--- src/rtl/alu32_issue_if.sv ---
// rtl/alu32_issue_if.sv - request, ALU and response bundle for the alu32 issue stage
interface alu32_issue_if;
  // request side
  logic        req_valid;
  logic        req_ready;
  logic [31:0] req_a;
  logic [31:0] req_b;
  logic [5:0]  req_f;
  logic [3:0]  req_tag;
  // external ALU side
  logic [31:0] alu_a;
  logic [31:0] alu_b;
  logic        alu_op_add;
  logic        alu_op_sub;
  logic        alu_op_and;
  logic        alu_op_or;
  logic        alu_op_xor;
  logic        alu_op_nor;
  logic [31:0] alu_out;
  logic        alu_zero;
  logic        alu_overflow;
  // response side
  logic        rsp_valid;
  logic        rsp_ready;
  logic [31:0] rsp_out;
  logic        rsp_zero;
  logic        rsp_ov;
  logic [3:0]  rsp_tag;
  logic        rsp_illegal;
  logic [11:0] err_count;

  // issue stage view
  modport slave (
    input  req_valid, req_a, req_b, req_f, req_tag,
    output req_ready,
    output alu_a, alu_b, alu_op_add, alu_op_sub, alu_op_and, alu_op_or, alu_op_xor, alu_op_nor,
    input  alu_out, alu_zero, alu_overflow,
    output rsp_valid, rsp_out, rsp_zero, rsp_ov, rsp_tag, rsp_illegal, err_count,
    input  rsp_ready
  );

  // requester / ALU / consumer view
  modport master (
    output req_valid, req_a, req_b, req_f, req_tag,
    input  req_ready,
    input  alu_a, alu_b, alu_op_add, alu_op_sub, alu_op_and, alu_op_or, alu_op_xor, alu_op_nor,
    output alu_out, alu_zero, alu_overflow,
    input  rsp_valid, rsp_out, rsp_zero, rsp_ov, rsp_tag, rsp_illegal, err_count,
    output rsp_ready
  );
endinterface

--- src/rtl/alu32_issue.sv ---
// rtl/alu32_issue.sv - 2-entry request FIFO feeding an external ALU with a registered response
module alu32_issue (
  input  logic         m_clock,
  input  logic         p_reset,
  alu32_issue_if.slave bus
);

  localparam logic [1:0] EMPTY = 2'd0;
  localparam logic [1:0] ONE   = 2'd1;
  localparam logic [1:0] FULL  = 2'd2;

  logic [1:0]  occ_q, occ_d;
  logic        wr_ptr_q;
  logic        rd_ptr_q;
  logic [31:0] a_q   [2];
  logic [31:0] b_q   [2];
  logic [5:0]  f_q   [2];
  logic [3:0]  tag_q [2];

  // held low through reset so req_ready rises only at the first edge afterwards
  logic        ready_q;

  logic        rsp_valid_q;
  logic [31:0] rsp_out_q;
  logic        rsp_zero_q;
  logic        rsp_ov_q;
  logic [3:0]  rsp_tag_q;
  logic        rsp_illegal_q;
  logic [11:0] err_q;

  logic        req_ready;
  logic        push;
  logic        exec;
  logic [5:0]  head_f;
  logic        head_legal;
  logic        op_en;

  assign req_ready  = ready_q && (occ_q != FULL);
  assign push       = bus.req_valid && req_ready;
  assign exec       = (occ_q != EMPTY) && (!rsp_valid_q || bus.rsp_ready);
  assign head_f     = f_q[rd_ptr_q];
  // one-hot: non-zero with a single bit set
  assign head_legal = (head_f != 6'd0) && ((head_f & (head_f - 6'd1)) == 6'd0);
  assign op_en      = exec && head_legal;

  assign bus.req_ready   = req_ready;
  assign bus.alu_a       = exec ? a_q[rd_ptr_q] : 32'd0;
  assign bus.alu_b       = exec ? b_q[rd_ptr_q] : 32'd0;
  assign bus.alu_op_add  = op_en && head_f[5];
  assign bus.alu_op_sub  = op_en && head_f[4];
  assign bus.alu_op_and  = op_en && head_f[3];
  assign bus.alu_op_or   = op_en && head_f[2];
  assign bus.alu_op_xor  = op_en && head_f[1];
  assign bus.alu_op_nor  = op_en && head_f[0];
  assign bus.rsp_valid   = rsp_valid_q;
  assign bus.rsp_out     = rsp_out_q;
  assign bus.rsp_zero    = rsp_zero_q;
  assign bus.rsp_ov      = rsp_ov_q;
  assign bus.rsp_tag     = rsp_tag_q;
  assign bus.rsp_illegal = rsp_illegal_q;
  assign bus.err_count   = err_q;

  // occupancy follows push/pop; simultaneous push and pop leaves it unchanged
  always_comb begin
    occ_d = occ_q;
    if (push && !exec) begin
      occ_d = (occ_q == EMPTY) ? ONE : FULL;
    end else if (!push && exec) begin
      occ_d = (occ_q == FULL) ? ONE : EMPTY;
    end
  end

  // FIFO storage, pointers and occupancy
  always_ff @(posedge m_clock or negedge p_reset) begin
    if (!p_reset) begin
      occ_q    <= EMPTY;
      wr_ptr_q <= 1'b0;
      rd_ptr_q <= 1'b0;
      ready_q  <= 1'b0;
      for (int i = 0; i < 2; i++) begin
        a_q[i]   <= 32'd0;
        b_q[i]   <= 32'd0;
        f_q[i]   <= 6'd0;
        tag_q[i] <= 4'd0;
      end
    end else begin
      ready_q <= 1'b1;
      occ_q   <= occ_d;
      if (push) begin
        a_q[wr_ptr_q]   <= bus.req_a;
        b_q[wr_ptr_q]   <= bus.req_b;
        f_q[wr_ptr_q]   <= bus.req_f;
        tag_q[wr_ptr_q] <= bus.req_tag;
        wr_ptr_q        <= ~wr_ptr_q;
      end
      if (exec) begin
        rd_ptr_q <= ~rd_ptr_q;
      end
    end
  end

  // response register: load on exec, drop when consumed, hold under back-pressure
  always_ff @(posedge m_clock or negedge p_reset) begin
    if (!p_reset) begin
      rsp_valid_q   <= 1'b0;
      rsp_out_q     <= 32'd0;
      rsp_zero_q    <= 1'b0;
      rsp_ov_q      <= 1'b0;
      rsp_tag_q     <= 4'd0;
      rsp_illegal_q <= 1'b0;
      err_q         <= 12'd0;
    end else if (exec) begin
      rsp_valid_q   <= 1'b1;
      rsp_out_q     <= head_legal ? bus.alu_out : 32'd0;
      rsp_zero_q    <= head_legal && bus.alu_zero;
      rsp_ov_q      <= head_legal && bus.alu_overflow;
      rsp_tag_q     <= tag_q[rd_ptr_q];
      rsp_illegal_q <= !head_legal;
      if (!head_legal && (err_q != 12'hFFF)) begin
        err_q <= err_q + 12'd1;
      end
    end else if (bus.rsp_ready) begin
      rsp_valid_q <= 1'b0;
    end
  end

endmodule

--- src/flat_wrapper.sv ---
// flat-port wrapper written by rule: the top's interface ports become plain ports
module alu32_issue_flat 
  (m_clock, p_reset, bus_req_valid, bus_req_a, bus_req_b, bus_req_f, bus_req_tag, bus_req_ready, bus_alu_a, bus_alu_b, bus_alu_op_add, bus_alu_op_sub, bus_alu_op_and, bus_alu_op_or, bus_alu_op_xor, bus_alu_op_nor, bus_alu_out, bus_alu_zero, bus_alu_overflow, bus_rsp_valid, bus_rsp_out, bus_rsp_zero, bus_rsp_ov, bus_rsp_tag, bus_rsp_illegal, bus_err_count, bus_rsp_ready);
  alu32_issue_if bus_i ();
  input  logic m_clock;
  input  logic p_reset;
  input wire logic [$bits(bus_i.req_valid)-1:0] bus_req_valid;
  input wire logic [$bits(bus_i.req_a)-1:0] bus_req_a;
  input wire logic [$bits(bus_i.req_b)-1:0] bus_req_b;
  input wire logic [$bits(bus_i.req_f)-1:0] bus_req_f;
  input wire logic [$bits(bus_i.req_tag)-1:0] bus_req_tag;
  output wire logic [$bits(bus_i.req_ready)-1:0] bus_req_ready;
  output wire logic [$bits(bus_i.alu_a)-1:0] bus_alu_a;
  output wire logic [$bits(bus_i.alu_b)-1:0] bus_alu_b;
  output wire logic [$bits(bus_i.alu_op_add)-1:0] bus_alu_op_add;
  output wire logic [$bits(bus_i.alu_op_sub)-1:0] bus_alu_op_sub;
  output wire logic [$bits(bus_i.alu_op_and)-1:0] bus_alu_op_and;
  output wire logic [$bits(bus_i.alu_op_or)-1:0] bus_alu_op_or;
  output wire logic [$bits(bus_i.alu_op_xor)-1:0] bus_alu_op_xor;
  output wire logic [$bits(bus_i.alu_op_nor)-1:0] bus_alu_op_nor;
  input wire logic [$bits(bus_i.alu_out)-1:0] bus_alu_out;
  input wire logic [$bits(bus_i.alu_zero)-1:0] bus_alu_zero;
  input wire logic [$bits(bus_i.alu_overflow)-1:0] bus_alu_overflow;
  output wire logic [$bits(bus_i.rsp_valid)-1:0] bus_rsp_valid;
  output wire logic [$bits(bus_i.rsp_out)-1:0] bus_rsp_out;
  output wire logic [$bits(bus_i.rsp_zero)-1:0] bus_rsp_zero;
  output wire logic [$bits(bus_i.rsp_ov)-1:0] bus_rsp_ov;
  output wire logic [$bits(bus_i.rsp_tag)-1:0] bus_rsp_tag;
  output wire logic [$bits(bus_i.rsp_illegal)-1:0] bus_rsp_illegal;
  output wire logic [$bits(bus_i.err_count)-1:0] bus_err_count;
  input wire logic [$bits(bus_i.rsp_ready)-1:0] bus_rsp_ready;
  assign bus_i.req_valid = bus_req_valid;
  assign bus_i.req_a = bus_req_a;
  assign bus_i.req_b = bus_req_b;
  assign bus_i.req_f = bus_req_f;
  assign bus_i.req_tag = bus_req_tag;
  assign bus_req_ready = bus_i.req_ready;
  assign bus_alu_a = bus_i.alu_a;
  assign bus_alu_b = bus_i.alu_b;
  assign bus_alu_op_add = bus_i.alu_op_add;
  assign bus_alu_op_sub = bus_i.alu_op_sub;
  assign bus_alu_op_and = bus_i.alu_op_and;
  assign bus_alu_op_or = bus_i.alu_op_or;
  assign bus_alu_op_xor = bus_i.alu_op_xor;
  assign bus_alu_op_nor = bus_i.alu_op_nor;
  assign bus_i.alu_out = bus_alu_out;
  assign bus_i.alu_zero = bus_alu_zero;
  assign bus_i.alu_overflow = bus_alu_overflow;
  assign bus_rsp_valid = bus_i.rsp_valid;
  assign bus_rsp_out = bus_i.rsp_out;
  assign bus_rsp_zero = bus_i.rsp_zero;
  assign bus_rsp_ov = bus_i.rsp_ov;
  assign bus_rsp_tag = bus_i.rsp_tag;
  assign bus_rsp_illegal = bus_i.rsp_illegal;
  assign bus_err_count = bus_i.err_count;
  assign bus_i.rsp_ready = bus_rsp_ready;
  alu32_issue u_core (.m_clock(m_clock), .p_reset(p_reset), .bus(bus_i));
endmodule
--- config.mk ---
export PLATFORM = asap7
export DESIGN_NAME = alu32_issue_flat
export DESIGN_NICKNAME = d
export VERILOG_FILES = /design/src/rtl/alu32_issue_if.sv /design/src/rtl/alu32_issue.sv /design/src/flat_wrapper.sv
export SDC_FILE = /design/constraint.sdc
export NUM_CORES = 1
export LEC_CHECK = 0
export CORE_ASPECT_RATIO = 0.9
export CORE_MARGIN = 0.5
export CORE_UTILIZATION = 40
export CORNER = TC
export CTS_BUF_LIST = BUFx4_ASAP7_75t_R BUFx8_ASAP7_75t_R BUFx16f_ASAP7_75t_R
export CTS_CLUSTER_SIZE = 24
export DETAILED_ROUTE_END_ITERATION = 8
export DONT_BUFFER_PORTS = 1
export PLACE_DENSITY_LB_ADDON = 0.15
export SYNTH_ARGS = -nofsm -noshare
export SYNTH_HDL_FRONTEND = slang
export SYNTH_SLANG_ARGS = --single-unit
export TNS_END_PERCENT = 1
--- constraint.sdc ---
# times in ps, capacitances in fF
create_clock -name m_clock -period 875 [get_ports m_clock]
set_input_delay 175 -clock m_clock [delete_from_list [all_inputs] [get_ports m_clock]]
set_output_delay 175 -clock m_clock [all_outputs]
set_load 5 [all_outputs]
==> summary.md, run 1 <==
| Metric | Value |
|---|---|
| Status | finished clean |
| Crit path capture type | output pin |
| Top Ports | 235 |
| Die area | 399.1 µm² |
| Reg2Reg Launch Point | u_core.rd_ptr_q |
| Gr ovfl total | 0 |
| Post-Route Setup TNS | 0 ps |
| CTS tree | built |
| CTS Sinks | 205 |
| Vias in the first global route | 8,082 |
| Most common cell after layout, fill and taps aside | TIEHIx1 |
| Final hold vios | 0 |
| Worst flop-to-flop path endpoint | u_core.bus.err_count[9] |
| Post-CTS setup buffer count | 0 |
| Total GRT Usage | 0.08619 |
| Tcrit/Tclk final | 0.8799 |
| Remaining antenna violation count | 0 |
| Yosys top cell area share | 0.5395 |
| Worst EP arrival | 595 ps |
| Port Buf Inserts | 0 |
| VDD IR max | 2.945 mV |
| Slew HR | 0.1680 |
| Reg area | 77.71 µm² |
| Fmax | 1.299 GHz |
| Slew Limit Fails | 0 |
| CTS Buf Count | 26 |
| Drt total wl | 2.895 mm |
| RSZ-0062 raised after global routing | false |
| Clk root buf | BUFx4 |
| Critical path fanouts, max | 73 |
| Netlist cell types | 26 |
| Worst-skew pair later-pin latency | 99 ps |
| Share of cells above drive strength 1 | 0.1593 |
| Biggest area consumer among synthesized cells | DFFASRHQNx1 |
| Drt first pass iters | 4 |
| Area delta synth->final | 10.80% |
| Ant. Diodes | 0 |
| CTS clock-pin slew for the worst setup and hold paths | 15 ps |
| Top cells by area, synth | DFFASRHQNx1 (54%), AO21x1 (12%), NOR2x1 (7.4%) |
| Worst Hold Class | input pin to asynchronous set/reset pin |
| Most frequent cells in the layout | TIEHIx1 (206), DFFASRHQNx1 (205), AO21x1 (191) |
| Crit-path cells | INVx6 > AO32x1 > OA211x2 > OA211x2 > OA21x2 > NAND2x1 > AOI211x1 |
| Layout fillers | 1,838 |
| Least-Margin Pin Slew | 266.2 ps |
| Cts hold-fix bufs | 0 |
| Worst Reg-to-Reg Cells | 7 |
| H-tree lvl count | 1 |
| Final hold slack | 51.07 ps |
| Largest net degree at the start of global routing | 206 |
| Slowest cell delay on critical path | 108 ps |
| Skew final | 6.538 ps |
| Fin crit period | 769.9 ps |
| Fin nets | 1,275 |
| Starting Density | 0.4056 |
| Syn Area/Cell | 0.1455 µm² |
| Leakage | 0.09620 µW |
| Yosys warning count | 1 |
| Max Cap Viol | 0 |
| Core area | 355.1 µm² |
| Via density | 6.858 |
| CTS resizes | 0 |
| Total number of vias | 8,998 |
| Worst R2R Setup Slack | 367 ps |
| Crit path required time | 700 ps |
| Final setup fails | 0 |
| 1st-iter DRT viols | 206 |
| Post-Syn Instances | 990 |
| Die span in y | 19.00 µm |
| Die X | 21.00 µm |
| Power Density | 9089 nW/µm² |
| Highest-delay cell along the critical path | DFFASRHQNx1 |
| Cell repeated most along the worst path | OA211x2 |
| Routed WL per cell | 2.207 µm |
| Std cell rows | 66 |
| Area of the multi-input gates | 55.52 µm² |
| Sequential area share after synthesis | 0.5395 |
| DP Wirelength | 1.753 mm |
| Crit Path Class | flip-flop to output pin |
| First-pass GRT wire length | 4.425 mm |
| DRC | 0 |
| CP Launch Type | flip-flop |
| Yosys reg bits | 205 |
| GPL Wtd Cong | 0.5361 |
| Clock buffer depth | 3 |
| Mapped Area | 144.0 µm² |
-- synth_stat cells --
cell type	count
XNOR2x1	2
AND2x2	42
BUFx6f	2
AOI211x1	2
TIEHIx1	1
INVx1	125
AOI22x1	1
AO32x1	1
DFFASRHQNx1	205
NOR3x1	3
AO21x1	191
OR4x1	6
XOR2x2	1
BUFx2	67
OA211x2	71
OAI21x1	3
NOR2x1	122
OA21x2	5
AND3x1	38
OR2x2	3
INVx6	1
AOI21x1	2
NAND2x1	74
XNOR2x2	11
OR3x1	8
OR5x1	3
-- final cells by class --
type                    instances  share of cell area
flip-flops and latches        205              0.4869
clock inverters                 1           0.0003654
tie cells                     206             0.05646
well taps                     132             0.02412
clock buffers                  44             0.04138
repair buffers                  9            0.007857
inverters                     126             0.03499
multi-input cells             589              0.3479
-- worst max-delay path, delay by kind of cell, from the launching register on --
kind / cells / cell delay (ps)
simple gates: 1 / 60
buf+inv: 1 / 68
flops: 1 / 108
compound gates: 5 / 255
-- flip-flops by register name (all words and copies together) (netlist names), 2 cells and up --
name                  flops
u_core.a_q               64
u_core.b_q               64
u_core.bus.err_count     12
u_core.bus.rsp_out       32
u_core.bus.rsp_tag        4
u_core.f_q               12
u_core.occ_q              2
u_core.tag_q              8
-- report_power, final --
group          switching [µW]  internal (µW)  total, µW
clock                    97.1            141        238
combinational             412            262        674
sequential               89.3            449        538
-- metal layers --
| metal | global-route usage | part of all wire | wire length [µm] |
|---|---|---|---|
| M3 | 0.1472 | 0.42 | 1205 |
| M5 | 0.02820 | 0.061 | 176 |
| M2 | 0.2075 | 0.39 | 1117 |
| M6 | 0 | 0 | 0 |
| M4 | 0.04944 | 0.14 | 395 |
| M7 | 0 | 0 | 0 |
-- logic make-up (layout without fill, tap and decap cells) --
family          Yosys count  after routing  synth area share
compound gates          276            276            0.1853
xor+xnor                 14             14           0.01579
buf+inv                 195            180           0.07470
flops                   205            205            0.5395
other cells               1            206         0.0003037
simple gates            299            299            0.1843
-- worst max path at each step --
| stage | slack, ps | from | end | cells after the start |
|---|---|---|---|---|
| 2_1_floorplan | 366 | bus_rsp_ready | bus_alu_b[26] | 5 |
| 3_3_place_gp | 201 | u_core.rd_ptr_q | bus_alu_op_xor | 7 |
| 3_5_place_dp | 199 | u_core.rd_ptr_q | bus_alu_op_xor | 7 |
| 4_1_cts | 90 | u_core.rd_ptr_q | bus_alu_op_xor | 7 |
| 5_1_grt | 65 | u_core.rd_ptr_q | bus_alu_op_xor | 7 |
| 6_report | 105 | u_core.rd_ptr_q | bus_alu_op_xor | 7 |
-- metrics by stage --
step	setup WS [ps]	instances	util	total power, µW	cell area, µm²
final	105.1	1312	0.4495	1451	159.6
after global placement	201.3	1266	0.4295	1214	152.5
after CTS	90.16	1311	0.4482	1456	159.2
after floorplan	365.8	1195	-	1175	153.0
after detailed placement	199.0	1266	0.4295	1216	152.5
after global routing	64.75	1312	0.4495	1507	159.6
Note: power is estimated with default switching activity, not from simulation.
==> run 2: changes to the inputs <==
--- a/config.mk
+++ b/config.mk
@@ -13,7 +13,9 @@
 export CTS_CLUSTER_SIZE = 24
 export DETAILED_ROUTE_END_ITERATION = 8
 export DONT_BUFFER_PORTS = 1
+export GPL_ROUTABILITY_DRIVEN = 0
 export PLACE_DENSITY_LB_ADDON = 0.15
+export RECOVER_POWER = 100
 export SYNTH_ARGS = -nofsm -noshare
 export SYNTH_HDL_FRONTEND = slang
 export SYNTH_SLANG_ARGS = --single-unit
==> run 2 against run 1 <==
  * The flow now finishes with violations (capacitance limit, slew limit)
  * Global-route usage unchanged
  * First-iteration DRC count rose by 7.3%
  * Critical path type unchanged
  * Largest power group unchanged
  * Cell count stayed put
  * Combinational power hardly changed
  * Wire length up 0.17%
  * Setup slack improved by 1.7 ps
  * Core utilization decreased by 0.16 points
  * Critical path depth did not move
  * Register-to-register slack about the same
==> summary.md, run 2 (same netlist as run 1, synthesis figures left out) <==
| Metric | Value |
|---|---|
| CTS Sinks | 205 |
| 1st-iter DRT viols | 221 |
| Leakage | 0.09497 µW |
| Std cell rows | 66 |
| Routed WL per cell | 2.210 µm |
| Slew HR | -0.6882 |
| Gr ovfl total | 0 |
| CP Launch Type | flip-flop |
| Slowest cell delay on critical path | 107 ps |
| Power Density | 9131 nW/µm² |
| Reg2Reg Launch Point | u_core.rd_ptr_q |
| Failing checks | capacitance limit, slew limit |
| Most common cell after layout, fill and taps aside | TIEHIx1 |
| Vias in the first global route | 8,082 |
| Power share of the clock group | 0.164 |
| Highest-delay cell along the critical path | DFFASRHQNx1 |
| Worst Reg-to-Reg Cells | 7 |
| Area of the multi-input gates | 55.52 µm² |
| Die X | 21.00 µm |
| CTS resizes | 0 |
| H-tree lvl count | 1 |
| Fin crit period | 768.2 ps |
| Internal power | 853.8 µW |
| Worst-skew pair later-pin latency | 99 ps |
| Worst EP arrival | 593 ps |
| CTS tree | built |
| Slew Limit Fails | 304 |
| Largest net degree at the start of global routing | 206 |
| Remaining antenna violation count | 0 |
| Tcrit/Tclk final | 0.8779 |
| Top delay family on crit path | compound AO/OA/AOI/OAI gates |
| Crit Path Class | flip-flop to output pin |
| NetSw | 598.0 µW |
| Top Ports | 235 |
| Worst flop-to-flop path endpoint | u_core.bus.err_count[9] |
| WL M4 | 388 µm |
| Via density | 6.881 |
| Ant. Diodes | 0 |
| WL M2 | 1.127 mm |
| Crit path from | u_core.rd_ptr_q |
| Clk root buf | BUFx4 |
| CP Depth | 7 |
| Tot Pwr | 1452 µW |
| Post-Route Setup TNS | 0 ps |
| Clock buffer depth | 3 |
| CP Capture Point | bus_alu_op_xor |
| Fmax | 1.302 GHz |
| Combinational Power Share | 0.465 |
| Die span in y | 19.00 µm |
| Die area | 399.1 µm² |
| Worst Hold Class | input pin to asynchronous set/reset pin |
| CTS Buf Count | 26 |
| Reg area | 77.71 µm² |
| CP Buf/Inv Count | 1 |
| CTS clock-pin slew for the worst setup and hold paths | 16 ps |
| RSZ-0062 raised after global routing | false |
| Port Buf Inserts | 0 |
| Final hold vios | 0 |
| DP Wirelength | 1.753 mm |
| Total GRT Usage | 0.08619 |
| Layout fillers | 1,845 |
| Total number of vias | 9,028 |
| Area delta synth->final | 10.40% |
| Final setup fails | 0 |
| Starting Density | 0.4056 |
| DRC | 0 |
| Status | finished with violations |
| Least-Margin Pin Slew | 540.2 ps |
| Sw frac | 0.4119 |
| Skew final | 6.465 ps |
| Fin nets | 1,275 |
| Worst R2R Setup Slack | 366 ps |
| Drt total wl | 2.900 mm |
| First-pass GRT wire length | 4.425 mm |
| Core area | 355.1 µm² |
| Post-CTS setup buffer count | 0 |
| Drt first pass iters | 4 |
| Crit path required time | 700 ps |
| Cell repeated most along the worst path | OA211x2 |
| Crit path capture type | output pin |
| Crit-path cells | INVx6 > AO32x1 > OA211x2 > OA211x2 > OA21x2 > NAND2x1 > AOI211x1 |
| Max Cap Viol | 1 |
| Share of cells above drive strength 1 | 0.1593 |
| M3 routed WL | 1.206 mm |
| Flop pwr share | 0.371 |
| VDD IR max | 2.904 mV |
| Critical path fanouts, max | 73 |
| Most frequent cells in the layout | TIEHIx1 (206), DFFASRHQNx1 (205), AO21x1 (191) |
| Cts hold-fix bufs | 0 |
run 2: layer usage:
| metal | share of wire | global-route usage | vias up |
|---|---|---|---|
| M4 | 0.13 | 0.04944 | 180 |
| M7 | 0 | 0 | - |
| M5 | 0.061 | 0.02820 | 2 |
| M3 | 0.42 | 0.1472 | 521 |
| M6 | 0 | 0 | 0 |
| M1 | - | - | 3349 |
| M2 | 0.39 | 0.2075 | 4976 |
run 2: layout make-up:
| cell class | count | share of cell area |
|---|---|---|
| Sequential cell | 205 | 0.4887 |
| Clock buffer | 44 | 0.04154 |
| Timing Repair Buffer | 9 | 0.004218 |
| Multi-Input combinational cell | 589 | 0.3492 |
| Tap cell | 132 | 0.02421 |
| Clock inverter | 1 | 0.0003668 |
| Inverter | 126 | 0.03512 |
| Tie cell | 206 | 0.05667 |
run 2: worst min-delay path by stage:
stage	startpoint	endpoint	slack, ps	depth (start not counted)
detailed placement	u_core.bus.err_count[11]	u_core.bus.err_count[11]	62	1
global route	p_reset	u_core.a_q[21]	42	0
floorplan	u_core.bus.err_count[11]	u_core.bus.err_count[11]	59	1
finish	p_reset	u_core.a_q[49]	51	0
global placement	u_core.bus.err_count[11]	u_core.bus.err_count[11]	63	1
CTS	p_reset	u_core.a_q[21]	47	0
run 2: power groups by stage:
stage	registers, µW	clock network (µW)	logic, µW
after detailed placement	545	0	671
final	539	238	675
after global placement	544	0	670
after floorplan	533	0	642
after global routing	547	253	708
after CTS	539	243	674
run 2: metrics by stage:
step	cells	utilization	hold WS [ps]	area (µm²)	setup slack, ps
global placement	1266	0.4295	62.83	152.5	201.3
global route	1312	0.4478	41.74	159.0	65.57
floorplan	1195	-	58.87	153.0	365.8
detailed placement	1266	0.4295	61.88	152.5	199.0
finish	1312	0.4478	50.80	159.0	106.8
CTS	1311	0.4482	47.42	159.2	90.16
==> run 3: changes to the inputs <==
--- a/config.mk
+++ b/config.mk
@@ -7,7 +7,7 @@
 export LEC_CHECK = 0
 export CORE_ASPECT_RATIO = 0.9
 export CORE_MARGIN = 0.5
-export CORE_UTILIZATION = 40
+export CORE_UTILIZATION = 41
 export CORNER = TC
 export CTS_BUF_LIST = BUFx4_ASAP7_75t_R BUFx8_ASAP7_75t_R BUFx16f_ASAP7_75t_R
 export CTS_CLUSTER_SIZE = 24
==> run 3 against run 2 <==
  * The flow still finishes with violations (capacitance limit, slew limit)
  * Hold slack improved by 2.5 ps
  * Sequential power about the same
  * Core utilization increased by 1.3 points
  * First-iteration DRC count increased by 1.4%
  * Wire length decreased by 1.2%
  * Clock skew increased by 0.53 ps
  * Flip-flop and latch count unchanged
  * Clock-buffer cell count unchanged
  * Clock power increased by 5%
  * Setup slack improved by 8.9 ps
  * Critical path depth unchanged
==> summary.md, run 3 (same netlist as run 1, synthesis figures left out) <==
| Metric | Value |
|---|---|
| Leakage | 0.09567 µW |
| Area delta synth->final | 10.67% |
| H-tree lvl count | 1 |
| CTS Buf Count | 27 |
| DP Wirelength | 1.741 mm |
| Fin nets | 1,276 |
| Worst Reg-to-Reg Cells | 7 |
| Worst flop-to-flop path endpoint | u_core.bus.err_count[3] |
| Gr ovfl total | 0 |
| Total GRT Usage | 0.08647 |
| CTS resizes | 0 |
| Fin crit period | 759.3 ps |
| Final setup fails | 0 |
| Tcrit/Tclk final | 0.8678 |
| Reg2Reg Launch Point | u_core.rd_ptr_q |
| Crit path required time | 700 ps |
| CTS Sinks | 205 |
| Clock buffer depth | 3 |
| Drt total wl | 2.866 mm |
| Top Ports | 235 |
| DRC | 0 |
| VDD IR max | 3.554 mV |
| Clk root buf | BUFx4 |
| Starting Density | 0.4164 |
| Worst R2R Setup Slack | 384 ps |
| Non-filler cells, final | 1,311 |
| Routed WL per cell | 2.186 µm |
| Critical path fanouts, max | 73 |
| Layout fillers | 1,865 |
| CTS tree | built |
| Drt first pass iters | 3 |
| Power Density | 9180 nW/µm² |
| Largest net degree at the start of global routing | 206 |
| Slew Limit Fails | 417 |
| Via density | 6.880 |
| WL M2 | 1.093 mm |
| Crit path capture type | output pin |
| Port Buf Inserts | 0 |
| Most common cell after layout, fill and taps aside | TIEHIx1 |
| Least-Margin Pin Slew | 551.8 ps |
| Cts hold-fix bufs | 0 |
| CTS clock-pin slew for the worst setup and hold paths | 15 ps |
| Final Core Density | 0.4608 |
| Crit Path Class | flip-flop to output pin |
| DP Cell Count | 1,264 |
| 1st-iter DRT viols | 224 |
| WL M4 | 375 µm |
| CP Launch Type | flip-flop |
| Failing checks | capacitance limit, slew limit |
| Worst EP arrival | 584 ps |
| Worst Hold Class | input pin to asynchronous set/reset pin |
| Total number of vias | 9,020 |
| Core area | 345.9 µm² |
| M3 routed WL | 1.198 mm |
| Vias in the first global route | 8,259 |
| Die X | 20.76 µm |
| Std cell rows | 65 |
| Die span in y | 18.78 µm |
| Status | finished with violations |
| Most frequent cells in the layout | TIEHIx1 (206), DFFASRHQNx1 (205), AO21x1 (191) |
| First-pass GRT wire length | 4.372 mm |
| Worst-skew pair later-pin latency | 98 ps |
| Max Cap Viol | 1 |
| Ant. Diodes | 0 |
| RSZ-0062 raised after global routing | false |
| Post-CTS setup buffer count | 0 |
| Slew HR | -0.7244 |
| Remaining antenna violation count | 0 |
| Final hold vios | 0 |
| Skew final | 6.998 ps |
| Fmax | 1.317 GHz |
| Post-Route Setup TNS | 0 ps |
| Die area | 389.8 µm² |
| Share of cells above drive strength 1 | 0.1600 |
[run 3: cell count changes in the layout (fill, tap and decap cells not counted), sizes merged]
cell | before | now
INV | 127 | 128
[run 3: per-layer routing]
layer | track usage | share of wire
M7 | 0 | 0
M6 | 0 | 0
M5 | 0.03044 | 0.069
M4 | 0.04871 | 0.13
M3 | 0.1498 | 0.42
M2 | 0.2025 | 0.38
[run 3: worst max path at each step]
stage                               start        endpoint  slack, ps  depth (start not counted)
final                     u_core.rd_ptr_q   bus_alu_op_or        116                          7
after global routing      u_core.rd_ptr_q  bus_alu_op_xor         85                          7
after CTS                 u_core.rd_ptr_q  bus_alu_op_xor        104                          7
after detailed placement  u_core.rd_ptr_q  bus_alu_op_xor        207                          7
after global placement    u_core.rd_ptr_q  bus_alu_op_xor        209                          7
after floorplan             bus_rsp_ready   bus_alu_b[26]        366                          5
[run 3: final cells by class]
cell class	count	area, µm²	share of cell area
clock buffers	44	6.969	0.04372
tie cells	206	9.010	0.05653
clock inverters	2	0.1458	0.0009147
flip-flops and latches	205	77.71	0.4875
multi-input cells	589	55.52	0.3483
repair buffers	9	0.6707	0.004207
well taps	130	3.791	0.02378
inverters	126	5.584	0.03503
[run 3: worst max-delay path: stages (launching register included)]
cell and delay (ps):
DFFASRHQNx1 109, INVx6 56, AO32x1 55, OA211x2 42, OA211x2 32, OA21x2 77, NAND2x1 60, NOR2x1 45
[run 3: stage by stage]
stage | power, µW | hold slack (ps) | area (µm²) | worst slack [ps]
2_1_floorplan | 1175 | 58.87 | 153.0 | 365.8
3_3_place_gp | 1212 | 62.97 | 152.6 | 209.4
3_5_place_dp | 1214 | 63.02 | 152.6 | 207.0
4_1_cts | 1467 | 48.19 | 159.7 | 103.5
5_1_grt | 1519 | 43.68 | 159.4 | 85.47
6_report | 1463 | 53.25 | 159.4 | 115.7
[run 3: where the power goes]
group          leakage, µW  total, µW  switching, µW  internal (µW)
clock              0.00946        250           99.4            151
combinational       0.0517        674            411            264
sequential          0.0345        539           89.3            449
